--- config.mk ---
export PLATFORM = ihp-sg13g2
export DESIGN_NAME = spi_slave_multi
export DESIGN_NICKNAME = d
export VERILOG_FILES = /design/src/rtl/spi_slave_multi.sv
export SDC_FILE = /design/constraint.sdc
export NUM_CORES = 1
export LEC_CHECK = 0
export CAP_MARGIN = 40
export CORE_MARGIN = 24
export CORE_UTILIZATION = 35
export CTS_CLUSTER_DIAMETER = 80
export CTS_CLUSTER_SIZE = 5
export DETAILED_ROUTE_END_ITERATION = 12
export DONT_BUFFER_PORTS = 1
export GPL_ROUTABILITY_DRIVEN = 1
export HOLD_SLACK_MARGIN = 0.06
export PLACE_DENSITY_LB_ADDON = 0.12
export SETUP_SLACK_MARGIN = 0.02
export SLEW_MARGIN = 20
export SYNTH_ARGS = -nofsm -noshare
export SYNTH_HDL_FRONTEND = slang
export SYNTH_SLANG_ARGS = --single-unit
--- constraint.sdc ---
create_clock -name clk -period 1.7 [get_ports clk]
set_input_delay 0.34 -clock clk [delete_from_list [all_inputs] [get_ports clk]]
set_output_delay 0.34 -clock clk [all_outputs]
set_load 0.01 [all_outputs]
--- src/rtl/spi_slave_multi.sv ---
// -----------------------------------------------------------------------------
// spi_slave_multi
//   SPI slave with run-time selectable mode (cpol/cpha), configurable word
//   width and bit order, and multi-word frames under a single chip select.
//   A one-entry TX holding buffer (valid/ready) feeds the transmit shift
//   register at every load point (frame start and every word wrap).
//
// Ports
//   clk, rst                 system clock, synchronous active-high reset
//   spi_cs/sck/mosi          raw SPI inputs from the master (asynchronous)
//   spi_miso, spi_miso_oe    slave data out and its output enable
//   cfg_cpol, cfg_cpha       SPI mode, captured at frame start only
//   tx_data/valid/ready      TX holding buffer write handshake
//   rx_data, rx_valid        last complete received word + one-cycle strobe
//   tx_underrun              pulse: TX_FILL loaded because the buffer was empty
//   frame_err                pulse: cs rose with a partial word in flight
//   spi_over                 pulse: end of an active frame
//   busy                     high while a frame is active
// -----------------------------------------------------------------------------
module spi_slave_multi #(
    parameter int                DATA_W      = 8,
    parameter bit                LSB_FIRST   = 1'b0,
    parameter int                SYNC_STAGES = 2,
    parameter logic [DATA_W-1:0] TX_FILL     = {DATA_W{1'b1}}
) (
    input  logic              clk,
    input  logic              rst,
    input  logic              spi_cs,
    input  logic              spi_sck,
    input  logic              spi_mosi,
    output logic              spi_miso,
    output logic              spi_miso_oe,
    input  logic              cfg_cpol,
    input  logic              cfg_cpha,
    input  logic [DATA_W-1:0] tx_data,
    input  logic              tx_valid,
    output logic              tx_ready,
    output logic [DATA_W-1:0] rx_data,
    output logic              rx_valid,
    output logic              tx_underrun,
    output logic              frame_err,
    output logic              spi_over,
    output logic              busy
);

    localparam int CNT_W = $clog2(DATA_W);

    typedef enum logic {ST_IDLE = 1'b0, ST_ACTIVE = 1'b1} state_t;

    // ------------------------------------------------------------------
    // Input synchronisers: index 0 = cs, 1 = sck, 2 = mosi.
    // Cleared to 0 by reset so that a cs held low across reset never looks
    // like a falling edge; cs must be seen high before a frame can start.
    // ------------------------------------------------------------------
    logic [2:0] pin_raw;
    logic [2:0] pin_s;

    assign pin_raw = {spi_mosi, spi_sck, spi_cs};

    for (genvar gi = 0; gi < 3; gi++) begin : g_sync
        logic [SYNC_STAGES-1:0] sync_q;
        always_ff @(posedge clk) begin
            if (rst) begin
                sync_q <= '0;
            end else begin
                sync_q <= {sync_q[SYNC_STAGES-2:0], pin_raw[gi]};
            end
        end
        assign pin_s[gi] = sync_q[SYNC_STAGES-1];
    end

    logic cs_s, sck_s, mosi_s;
    assign cs_s   = pin_s[0];
    assign sck_s  = pin_s[1];
    assign mosi_s = pin_s[2];

    // ------------------------------------------------------------------
    // State
    // ------------------------------------------------------------------
    state_t              state_q, state_d;
    logic                cs_prev_q, sck_prev_q;
    logic                cpol_q, cpol_d, cpha_q, cpha_d;
    logic [CNT_W-1:0]    bit_cnt_q, bit_cnt_d;
    logic [DATA_W-1:0]   tx_shift_q, tx_shift_d;
    logic [DATA_W-1:0]   rx_shift_q, rx_shift_d;
    logic [DATA_W-1:0]   rx_data_q, rx_data_d;
    logic                rx_valid_q, rx_valid_d;
    logic                underrun_q, underrun_d;
    logic                frame_err_q, frame_err_d;
    logic                spi_over_q, spi_over_d;
    logic                miso_q, miso_d;
    logic                miso_oe_q, miso_oe_d;
    logic                busy_q, busy_d;
    logic [DATA_W-1:0]   buf_q, buf_d;
    logic                buf_full_q, buf_full_d;

    // Edge decode on the synchronised signals
    logic cs_fall, cs_rise, sck_rise, sck_fall;
    logic lead_edge, trail_edge, sample_edge, shift_edge;
    logic load;
    logic [DATA_W-1:0] load_word;
    logic [DATA_W-1:0] rx_next;

    assign cs_fall    = cs_prev_q & ~cs_s;
    assign cs_rise    = ~cs_prev_q & cs_s;
    assign sck_rise   = ~sck_prev_q & sck_s;
    assign sck_fall   = sck_prev_q & ~sck_s;
    assign lead_edge  = cpol_q ? sck_fall : sck_rise;
    assign trail_edge = cpol_q ? sck_rise : sck_fall;
    assign sample_edge = cpha_q ? trail_edge : lead_edge;
    assign shift_edge  = cpha_q ? lead_edge : trail_edge;

    // Word handed to the shift register at a load point
    assign load_word = buf_full_q ? buf_q : TX_FILL;

    // RX shift direction leaves the word LSB-aligned after DATA_W bits
    assign rx_next = LSB_FIRST ? {mosi_s, rx_shift_q[DATA_W-1:1]}
                               : {rx_shift_q[DATA_W-2:0], mosi_s};

    function automatic logic first_bit(input logic [DATA_W-1:0] w);
        return LSB_FIRST ? w[0] : w[DATA_W-1];
    endfunction

    function automatic logic [DATA_W-1:0] drop_bit(input logic [DATA_W-1:0] w);
        return LSB_FIRST ? (w >> 1) : (w << 1);
    endfunction

    // ------------------------------------------------------------------
    // Next-state logic. tx_shift holds the bits not yet driven onto miso;
    // each shift edge moves the next one into miso_q.
    // ------------------------------------------------------------------
    always_comb begin
        state_d     = state_q;
        cpol_d      = cpol_q;
        cpha_d      = cpha_q;
        bit_cnt_d   = bit_cnt_q;
        tx_shift_d  = tx_shift_q;
        rx_shift_d  = rx_shift_q;
        rx_data_d   = rx_data_q;
        rx_valid_d  = 1'b0;
        underrun_d  = 1'b0;
        frame_err_d = 1'b0;
        spi_over_d  = 1'b0;
        miso_d      = miso_q;
        buf_d       = buf_q;
        buf_full_d  = buf_full_q;
        load        = 1'b0;

        unique case (state_q)
            ST_IDLE: begin
                if (cs_fall) begin
                    state_d   = ST_ACTIVE;
                    cpol_d    = cfg_cpol;
                    cpha_d    = cfg_cpha;
                    bit_cnt_d = '0;
                    load      = 1'b1;
                    if (!cfg_cpha) begin
                        // cpha=0: first bit must be on miso before the first edge
                        miso_d     = first_bit(load_word);
                        tx_shift_d = drop_bit(load_word);
                    end else begin
                        tx_shift_d = load_word;
                    end
                end
            end
            ST_ACTIVE: begin
                if (cs_rise) begin
                    // cs rise wins over any coincident sck edge
                    state_d     = ST_IDLE;
                    spi_over_d  = 1'b1;
                    frame_err_d = (bit_cnt_q != '0);
                end else begin
                    if (sample_edge) begin
                        rx_shift_d = rx_next;
                        if (bit_cnt_q == CNT_W'(DATA_W - 1)) begin
                            bit_cnt_d  = '0;
                            rx_data_d  = rx_next;
                            rx_valid_d = 1'b1;
                            load       = 1'b1;
                            // Full word: its first bit leaves on the next shift edge
                            tx_shift_d = load_word;
                        end else begin
                            bit_cnt_d = bit_cnt_q + CNT_W'(1);
                        end
                    end
                    if (shift_edge) begin
                        miso_d     = first_bit(tx_shift_q);
                        tx_shift_d = drop_bit(tx_shift_q);
                    end
                end
            end
            default: state_d = ST_IDLE;
        endcase

        // Buffer: load consumes, write fills. A write can only be accepted
        // when the buffer is empty, so a coincident load sees it empty.
        if (load) begin
            if (buf_full_q) begin
                buf_full_d = 1'b0;
            end else begin
                underrun_d = 1'b1;
            end
        end
        if (tx_valid && !buf_full_q) begin
            buf_d      = tx_data;
            buf_full_d = 1'b1;
        end

        miso_oe_d = (state_d == ST_ACTIVE);
        busy_d    = (state_d == ST_ACTIVE);
    end

    always_ff @(posedge clk) begin
        if (rst) begin
            state_q     <= ST_IDLE;
            cs_prev_q   <= 1'b0;
            sck_prev_q  <= 1'b0;
            cpol_q      <= 1'b0;
            cpha_q      <= 1'b0;
            bit_cnt_q   <= '0;
            tx_shift_q  <= '0;
            rx_shift_q  <= '0;
            rx_data_q   <= '0;
            rx_valid_q  <= 1'b0;
            underrun_q  <= 1'b0;
            frame_err_q <= 1'b0;
            spi_over_q  <= 1'b0;
            miso_q      <= 1'b0;
            miso_oe_q   <= 1'b0;
            busy_q      <= 1'b0;
            buf_q       <= '0;
            buf_full_q  <= 1'b0;
        end else begin
            state_q     <= state_d;
            cs_prev_q   <= cs_s;
            sck_prev_q  <= sck_s;
            cpol_q      <= cpol_d;
            cpha_q      <= cpha_d;
            bit_cnt_q   <= bit_cnt_d;
            tx_shift_q  <= tx_shift_d;
            rx_shift_q  <= rx_shift_d;
            rx_data_q   <= rx_data_d;
            rx_valid_q  <= rx_valid_d;
            underrun_q  <= underrun_d;
            frame_err_q <= frame_err_d;
            spi_over_q  <= spi_over_d;
            miso_q      <= miso_d;
            miso_oe_q   <= miso_oe_d;
            busy_q      <= busy_d;
            buf_q       <= buf_d;
            buf_full_q  <= buf_full_d;
        end
    end

    assign spi_miso    = miso_q;
    assign spi_miso_oe = miso_oe_q;
    assign tx_ready    = ~buf_full_q;
    assign rx_data     = rx_data_q;
    assign rx_valid    = rx_valid_q;
    assign tx_underrun = underrun_q;
    assign frame_err   = frame_err_q;
    assign spi_over    = spi_over_q;
    assign busy        = busy_q;

endmodule

==> flow_metrics.env, run 1 <==
export IMPL_cts_tree="done"
export IMPL_via_per_inst=5.481
export IMPL_cts_setup_buffers=0
export IMPL_yosys_area_top_type="dfrbpq_1"
export IMPL_synth_simple_area_share_pct=23.90
export IMPL_ant_nets=0
export IMPL_area_delta_synth_final_pct=10.31
export IMPL_grt_max_degree=56
export IMPL_ys_flop_type="dfrbpq_1"
export IMPL_row_count=29
export IMPL_yosysTopAreaCellShare_pct=56.34
export IMPL_slew_headroom_pct=85.78
export IMPL_hold_path_end="spi_miso"
export IMPL_rr_startpoint="cpha_q"
export IMPL_fmax_mhz=706.1
export IMPL_min_period_ps=1416
export IMPL_antenna_found_initial=0
export IMPL_p_leak_nw=476.2
export IMPL_status="completed"
export IMPL_clock_path_buffers=2
export IMPL_worstPathMaxFanout=6
export IMPL_clock_power_share_pct=21.0
export IMPL_holdWs_ps=151.6
export IMPL_fp_dieH_um=160.6
export IMPL_first_iter_violations=66
export IMPL_power_density_nw_per_um2=459.0
export IMPL_dieArea_um2=25780
export IMPL_skew_ps=7.711
export IMPL_cts_made_buffers=9
export IMPL_synth_comb_area_leader="simple AND/OR/NAND/NOR gates"
export IMPL_start_kind="register"
export IMPL_clockRootBuffer="buf_4"
export IMPL_synth_compound_area_share_pct=9.529
export IMPL_grt_overflow_total=0
export IMPL_clkLatencyLatePin_ps=240
export IMPL_synth_area_leaders="dfrbpq_1, nand2_1, nor2b_1"
export IMPL_avgSynthCellArea_um2=17.46
export IMPL_nWellTaps=0
export IMPL_crit_chain="xor2_1, mux2_2, nor3_2, buf_2, mux2_1, nor2b_1"
export IMPL_cp_arrival_ps=1540
export IMPL_grt_pass1_vias=1812
export IMPL_intPower_w=0.001901
export IMPL_cp_slowest_stage_delay_ps=260
export IMPL_synth_cell_types=31
export IMPL_switching_power_w=0.0003436
export IMPL_htree_levels=3
export IMPL_multiInputGateArea_um2=1747
export IMPL_cts_sinks=51
export IMPL_drive_gt1_share_pct=4.777
export IMPL_yosysSeqAreaShare_pct=56.34
export IMPL_diodes=0
export IMPL_rsz0062_at_grt="false"
export IMPL_io_buffers=0
export IMPL_p_seq_share_pct=74.6
export IMPL_grt_use_total_pct=3.910
export IMPL_yosys_warnings=1
export IMPL_grt_pass1_wl_um=11090
export IMPL_seq_area_um2=2498
export IMPL_tightest_slew_ps=356.7
export IMPL_combPwrFrac_pct=4.4
export IMPL_cts_repair_resized=0
export IMPL_dpl_cell_area_um2=4734
export IMPL_start_util_pct=36.02
export IMPL_rr_worst_depth=6
export IMPL_ios=32
export IMPL_cts_hold_buffers=0
export IMPL_netlist_area_um2=4434
export IMPL_routed_wl_um=7168
export IMPL_critPathKind="reg -> reg"
export IMPL_dr_pass1_iters=4
export IMPL_setup_viol=0
export IMPL_die_width_um=160.6
export IMPL_whs_path_depth=1
export IMPL_end_kind="register"
export IMPL_syn_inst=254
export IMPL_tns_ps=0
export IMPL_post_drt_wl_per_cell_um=22.83
export IMPL_min_period_over_period_pct=83.30
export IMPL_vias=1721
export IMPL_drc=0
export IMPL_peakVddDrop_mv=2.340
export IMPL_path_clk_slew_ps=50
export IMPL_slowest_stage="mux2_2"
export IMPL_final_area_um2=4892
export IMPL_routabilityCongestion=0.4699
export IMPL_reg2reg_slack_ps=280
export IMPL_maxCapViolCount=0
export IMPL_min_path_type="in -> reg"
export IMPL_cp_data_required_time_ps=1830
export IMPL_nets=327
export IMPL_hold_violations=0
export IMPL_fp_coreArea_um2=12310
export IMPL_regToRegEndpoint="rx_data[4]"
export IMPL_muxShareOfSynthArea_pct=4.992
export IMPL_min_from="rst"
export IMPL_nFillCells=780
export IMPL_synth_seq_cells=51
export IMPL_switching_share_pct=15.30
export IMPL_hpwlAfterDp_um=5322
export IMPL_slew_violations=0
export IMPL_drv_fanout=0
export IMPL_synth_xor_area_share_pct=0.9820
## cells in the final DEF (no fill, tap or decap)
cell type,synthesis,routed
buf_4,2,9
o21ai_1,13,13
dfrbpq_1,51,51
or3_1,5,5
buf_1,8,9
a21o_1,2,2
nor2_2,1,1
nand2b_1,1,1
nand4_1,2,2
nand3b_1,10,10
inv_1,8,13
nor2_1,20,20
nor2b_1,25,25
mux2_2,2,2
nor3_1,5,5
or2_2,1,1
a22oi_1,6,6
a21oi_1,22,22
xnor2_1,2,2
and2_1,1,1
xor2_1,1,1
a221oi_1,1,1
mux2_1,10,10
nand3_1,3,3
buf_2,3,1
and3_1,1,1
nor3_2,1,1
tiehi,1,51
or2_1,4,4
nand2_1,41,41
## logic make-up (layout without fill, tap and decap cells)
| kind of cell | after synthesis | count (layout) |
|---|---|---|
| other | 1 | 51 |
| flip-flops | 51 | 51 |
| multiplexers | 12 | 12 |
| AND/OR/NAND/NOR | 121 | 121 |
| buffers and inverters | 22 | 32 |
| XOR/XNOR | 3 | 3 |
| AO/OA/AOI/OAI | 44 | 44 |
## per-layer routing
metal   GRT usage (%)  up-vias  wire length (um)
Metal1              -      956                 -
Metal2          8.882      751              3590
Metal3          6.941       14              3508
Metal4              0        0                69
Metal5              0        -                 0
## final cells by class
type | count | share of cell area (%)
flip-flops and latches | 51 | 51.08
multi-input cells | 180 | 35.72
inverters | 8 | 0.8902
tie cells | 51 | 7.567
clock buffers | 9 | 2.671
clock inverters | 5 | 0.5564
repair buffers | 10 | 1.521
## critical path, delay by kind of cell, from the launching register on
| family | cells | cell delay, ps |
|---|---|---|
| flip-flops | 1 | 200 |
| buffers and inverters | 1 | 190 |
| AND/OR/NAND/NOR | 2 | 300 |
| XOR/XNOR | 1 | 190 |
| multiplexers | 2 | 430 |
## registers in the layout (all words and copies together), names as in the netlist
register,cells
cpol_q,1
frame_err,1
rx_valid,1
buf_full_q,1
sck_prev_q,1
cs_prev_q,1
spi_miso,1
cpha_q,1
spi_over,1
bit_cnt_q,3
buf_q,8
rx_data,8
tx_underrun,1
rx_shift_q,7
tx_shift_q,8
g_sync.sync_q,6
busy,1
## cell usage after synthesis, types with 2 or more instances
library cell   n
xnor2_1        2
dfrbpq_1      51
nor2b_1       25
buf_1          8
nand4_1        2
a21o_1         2
or2_1          4
nand3b_1      10
a22oi_1        6
buf_4          2
mux2_1        10
a21oi_1       22
nand2_1       41
mux2_2         2
buf_2          3
nor2_1        20
o21ai_1       13
or3_1          5
nand3_1        3
nor3_1         5
inv_1          8
## power groups by stage
| stage | clock, W | combinational (W) | sequential, W |
|---|---|---|---|
| final | 0.000472 | 0.0000991 | 0.00167 |
| after CTS | 0.000495 | 0.0000986 | 0.00167 |
| after global placement | 0 | 0.0000979 | 0.00170 |
| after floorplan | 0 | 0.0000897 | 0.00169 |
| after global routing | 0.000544 | 0.000113 | 0.00167 |
| after detailed placement | 0 | 0.0000982 | 0.00170 |
## how the worst max path moves through the flow
stage | start | to | slack, ps | depth (start not counted)
after CTS | cpha_q | rx_data[3] | 260 | 6
after floorplan | cpha_q | rx_data[0] | 540 | 6
after global routing | cpha_q | rx_data[4] | 180 | 6
final | cpha_q | rx_data[4] | 280 | 6
after global placement | cpha_q | rx_data[4] | 300 | 6
after detailed placement | cpha_q | rx_data[3] | 270 | 6
## through the flow
| step | setup slack, ps | util (%) | power, W | instances |
|---|---|---|---|---|
| final | 283.8 | 39.73 | 0.002245 | 314 |
| after global routing | 176.8 | 39.73 | 0.002332 | 314 |
| after CTS | 260.0 | 39.73 | 0.002267 | 314 |
| after detailed placement | 269.4 | 38.45 | 0.001797 | 300 |
| after global placement | 302.2 | 38.45 | 0.001796 | 300 |
| after floorplan | 543.0 | - | 0.001782 | 304 |
(Power assumes the default switching activity.)
==> run 2, diff against run 1 <==
==> constraint.sdc (replaced) <==
create_clock -name clk -period 1.15 [get_ports clk]
set_input_delay 0.23 -clock clk [delete_from_list [all_inputs] [get_ports clk]]
set_output_delay 0.23 -clock clk [all_outputs]
set_load 0.01 [all_outputs]
==> flow_metrics.env, run 2 (same netlist as run 1, synthesis figures left out) <==
export IMPL_status="finished with violations"
export IMPL_violations="setup timing"
export IMPL_nets=357
export IMPL_rr_worst_depth=8
export IMPL_clkLatencyLatePin_ps=230
export IMPL_layout_setup_ws_ps=-4.864
export IMPL_fp_coreArea_um2=12310
export IMPL_p_leak_nw=457.2
export IMPL_grt_max_degree=56
export IMPL_first_iter_violations=54
export IMPL_maxCapViolCount=0
export IMPL_final_cell_mix="tiehi, dfrbpq_1, nand2_1, nor2b_1, a21oi_1"
export IMPL_area_delta_synth_final_pct=19.07
export IMPL_fin_cells=344
export IMPL_p_total_w=0.003340
export IMPL_grt_overflow_total=0
export IMPL_cp_endpoint="tx_shift_q[3]"
export IMPL_cp_data_required_time_ps=1260
export IMPL_clock_path_buffers=2
export IMPL_ant_nets=0
export IMPL_min_period_over_period_pct=100.4
export IMPL_fp_dieH_um=160.6
export IMPL_slew_violations=0
export IMPL_peakVddDrop_mv=7.660
export IMPL_hpwlAfterDp_um=5401
export IMPL_min_period_ps=1155
export IMPL_clockRootBuffer="buf_4"
export IMPL_antenna_found_initial=0
export IMPL_start_util_pct=36.02
export IMPL_grt_pass1_vias=1839
export IMPL_cp_arrival_ps=1270
export IMPL_grt_pass1_wl_um=11660
export IMPL_grt_use_total_pct=4.043
export IMPL_setup_viol=2
export IMPL_rr_startpoint="cpha_q"
export IMPL_nWellTaps=0
export IMPL_dr_pass1_iters=4
export IMPL_rsz0062_at_grt="true"
export IMPL_fmax_mhz=865.9
export IMPL_routabilityCongestion=0.4764
export IMPL_dieArea_um2=25780
export IMPL_tns_ps=-5.557
export IMPL_tightest_slew_ps=375.6
export IMPL_start_kind="register"
export IMPL_power_density_nw_per_um2=632.6
export IMPL_drv_fanout=0
export IMPL_die_width_um=160.6
export IMPL_drive_gt1_share_pct=9.593
export IMPL_worstPathMaxFanout=7
export IMPL_min_path_type="in -> reg"
export IMPL_dp_cells=319
export IMPL_holdWs_ps=62.55
export IMPL_end_kind="register"
export IMPL_cts_made_buffers=9
export IMPL_post_drt_wl_per_cell_um=21.68
export IMPL_final_common_cell="tiehi"
export IMPL_io_buffers=0
export IMPL_hold_violations=0
export IMPL_critPathKind="reg -> reg"
export IMPL_reg2reg_slack_ps=-5
export IMPL_vias=1770
export IMPL_drc=0
export IMPL_slew_headroom_pct=85.02
export IMPL_place_ws_ps=-31.44
export IMPL_cts_sinks=51
export IMPL_ios=32
export IMPL_diodes=0
export IMPL_multiInputGateArea_um2=1764
export IMPL_path_clk_slew_ps=50
export IMPL_setup_worst_path_start="cpha_q"
export IMPL_htree_levels=3
export IMPL_cts_tree="done"
export IMPL_regToRegEndpoint="tx_shift_q[3]"
export IMPL_skew_ps=4.784
export IMPL_seq_area_um2=2502
export IMPL_nFillCells=765
export IMPL_via_per_inst=5.145
export IMPL_routed_wl_um=7457
export IMPL_row_count=29
## run 2: cell types whose count changed in the layout (fill, tap and decap cells not counted), sizes merged
cell	change
dlygate4sd3	+7
buf	+23
## run 2: worst max-delay path, cell delays in order (launching register included)
cell and delay [ps]:
dfrbpq_1 190, xor2_1 150, buf_1 110, xnor2_1 70, o21ai_1 150, buf_2 150
buf_8 90, nand3b_1 80, o21ai_1 50
## run 2: metal layers
layer	vias up	global-route usage, %	wire, um
Metal1	1014	-	-
Metal5	-	0	0
Metal4	0	0	38
Metal3	8	7.008	3609
Metal2	748	9.404	3809
## run 2: power breakdown
part,switching [W],total (W),internal [W]
logic,0.0000952,0.000177,0.0000818
clock network,0.000384,0.000686,0.000302
registers,0.0000239,0.00248,0.00245
total,0.000503,0.00334,0.00284
## run 2: metrics by stage
stage / cell area, um^2 / utilization (%)
3_3_place_gp: 4935 / 40.08
6_report: 5280 / 42.88
3_5_place_dp: 4935 / 40.08
5_1_grt: 5280 / 42.88
2_1_floorplan: 4797 / -
4_1_cts: 5120 / 41.59
## run 2: worst min-delay path by stage
stage	slack, ps	startpoint	cells past startpoint	end
final	60	rst	1	buf_q[1]
after floorplan	250	g_sync[0].sync_q[0]	1	g_sync[0].sync_q[1]
after CTS	70	spi_sck	1	g_sync[1].sync_q[0]
after global routing	70	rst	1	g_sync[1].sync_q[1]
after global placement	250	g_sync[1].sync_q[0]	1	g_sync[1].sync_q[1]
after detailed placement	250	g_sync[1].sync_q[0]	1	g_sync[1].sync_q[1]
## run 2: area by class of cell
class                   count  area share, %
clock buffers               9          2.474
multi-input cells         180          33.40
tie cells                  51          7.010
inverters                   8         0.8591
repair buffers             40          8.351
clock inverters             5         0.5155
flip-flops and latches     51          47.39
## run 2: timing repair
| action | CTS | global route |
|---|---|---|
| resized for setup | 2 | 9 |
| setup buffers | 1 | 3 |
| hold buffers | 1 | 6 |
| hold endpoints to repair | 1 | 7 |
| pin swaps | 1 | 6 |
| setup endpoints to repair | 17 | 29 |
==> run 3, diff against run 2 <==
--- a/config.mk
+++ b/config.mk
@@ -7,7 +7,7 @@
 export LEC_CHECK = 0
 export CAP_MARGIN = 40
 export CORE_MARGIN = 24
-export CORE_UTILIZATION = 35
+export CORE_UTILIZATION = 33
 export CTS_CLUSTER_DIAMETER = 80
 export CTS_CLUSTER_SIZE = 5
 export DETAILED_ROUTE_END_ITERATION = 12
==> flow_metrics.env, run 3 (same netlist as run 1, synthesis figures left out) <==
export IMPL_grt_use_total_pct=3.926
export IMPL_min_period_ps=1206
export IMPL_grt_pass1_vias=1849
export IMPL_area_delta_synth_final_pct=22.95
export IMPL_fmax_mhz=829.1
export IMPL_rsz0062_at_grt="true"
export IMPL_nFillCells=837
export IMPL_dpl_cell_area_um2=4953
export IMPL_hold_violations=0
export IMPL_hpwlAfterDp_um=5463
export IMPL_antenna_found_initial=0
export IMPL_htree_levels=3
export IMPL_die_width_um=163.9
export IMPL_clkLatencyLatePin_ps=240
export IMPL_cp_data_required_time_ps=1270
export IMPL_nWellTaps=0
export IMPL_routabilityCongestion=0.4647
export IMPL_drv_fanout=1
export IMPL_worstPathMaxFanout=4
export IMPL_slew_headroom_pct=86.74
export IMPL_skew_ps=7.604
export IMPL_tightest_slew_ps=332.4
export IMPL_io_buffers=0
export IMPL_start_util_pct=33.80
export IMPL_diodes=0
export IMPL_final_area_um2=5452
export IMPL_first_iter_violations=45
export IMPL_cts_tree="done"
export IMPL_cp_arrival_ps=1320
export IMPL_end_kind="register"
export IMPL_row_count=30
export IMPL_setup_viol=17
export IMPL_cts_made_buffers=9
export IMPL_nets=363
export IMPL_dieArea_um2=26870
export IMPL_min_period_over_period_pct=104.9
export IMPL_cts_sinks=51
export IMPL_critPathKind="reg -> reg"
export IMPL_grt_overflow_total=0
export IMPL_path_clk_slew_ps=50
export IMPL_via_per_inst=5.134
export IMPL_violations="fanout limit, setup timing"
export IMPL_grt_max_degree=56
export IMPL_holdWs_ps=90.37
export IMPL_vias=1797
export IMPL_final_cell_mix="dfrbpq_1, tiehi, nand2_1, nor2b_1"
export IMPL_dr_pass1_iters=4
export IMPL_ios=32
export IMPL_fp_dieH_um=163.9
export IMPL_drc=0
export IMPL_clockRootBuffer="buf_4"
export IMPL_maxCapViolCount=0
export IMPL_clock_path_buffers=2
export IMPL_slew_violations=0
export IMPL_ant_nets=0
export IMPL_status="finished with violations"
export IMPL_p_leak_nw=497.1
export IMPL_grt_pass1_wl_um=11420
export IMPL_fp_coreArea_um2=13120
export IMPL_routed_wl_um=8152
export IMPL_layout_setup_ws_ps=-56.16
export IMPL_drive_gt1_share_pct=12.29
export IMPL_start_kind="register"
export IMPL_post_drt_wl_per_cell_um=23.29
export IMPL_power_density_nw_per_um2=620.9
export IMPL_peakVddDrop_mv=10.96
export IMPL_min_path_type="in -> reg"
run 3: cell count changes in the layout (fill, tap and decap cells not counted), moves of 2 or more:
cell | before | now
a21oi_1 | 21 | 16
a21oi_2 | 1 | 6
buf_8 | 4 | 7
dfrbpq_1 | 49 | 51
dfrbpq_2 | 2 | 0
dlygate4sd3_1 | 7 | 11
nand2_1 | 41 | 36
nand2_2 | 0 | 5
run 3: report_power, final:
group / switching (W) / total [W] / internal (W)
clock network: 0.000408 / 0.000711 / 0.000302
registers: 0.0000242 / 0.00247 / 0.00245
logic: 0.000111 / 0.000200 / 0.0000890
total: 0.000543 / 0.00339 / 0.00284
run 3: worst paths after layout:
kind                             from  cells after the start  slack [ps]             endpoint
setup / recovery               cpol_q                      6         -60           rx_data[0]
hold reg to reg   g_sync[1].sync_q[0]                      1         260  g_sync[1].sync_q[1]
hold / removal             tx_data[3]                      2          90             buf_q[3]
setup reg to reg               cpol_q                      6         -60           rx_data[0]
run 3: critical path, stage by stage, from the launching register on:
cell and delay (ps):
dfrbpq_1 190, xor2_1 150, mux2_2 230, nor3_2 160
buf_8 130, mux2_1 150, nor2b_1 70
run 3: final cells by class:
cell class	count	area, um^2	share of cell area (%)
repair buffers	46	567.9	10.42
inverters	8	45.36	0.8319
flip-flops and latches	51	2498	45.82
clock buffers	9	130.6	2.396
clock inverters	5	27.22	0.4992
multi-input cells	180	1813	33.24
tie cells	51	370.1	6.789
run 3: per-layer routing:
layer	GRT usage (%)	vias up	wire [um]
Metal1	-	1026	-
Metal2	9.380	759	3966
Metal3	6.620	12	4116
Metal4	0	0	68
Metal5	0	-	0
run 3: through the flow:
stage          setup TNS [ps]  setup slack, ps  util (%)  total power, W  instances
2_1_floorplan               0            14.10         -        0.002634        304
3_3_place_gp           -1.610           -1.172     37.76        0.002666        321
3_5_place_dp           -346.6           -41.33     37.76        0.002667        321
4_1_cts                -197.3           -27.25     39.13        0.003366        338
5_1_grt                 -2972           -146.7     41.56        0.003504        350
6_report               -703.4           -56.16     41.56        0.003385        350
run 3: timing repair:
| action | CTS | global route |
|---|---|---|
| setup endpoints to repair | 23 | 29 |
| setup buffers | 3 | 1 |
| endpoints found under the hold margin | 1 | 7 |
| pin swaps | 4 | 11 |
| gates resized for setup | 0 | 22 |
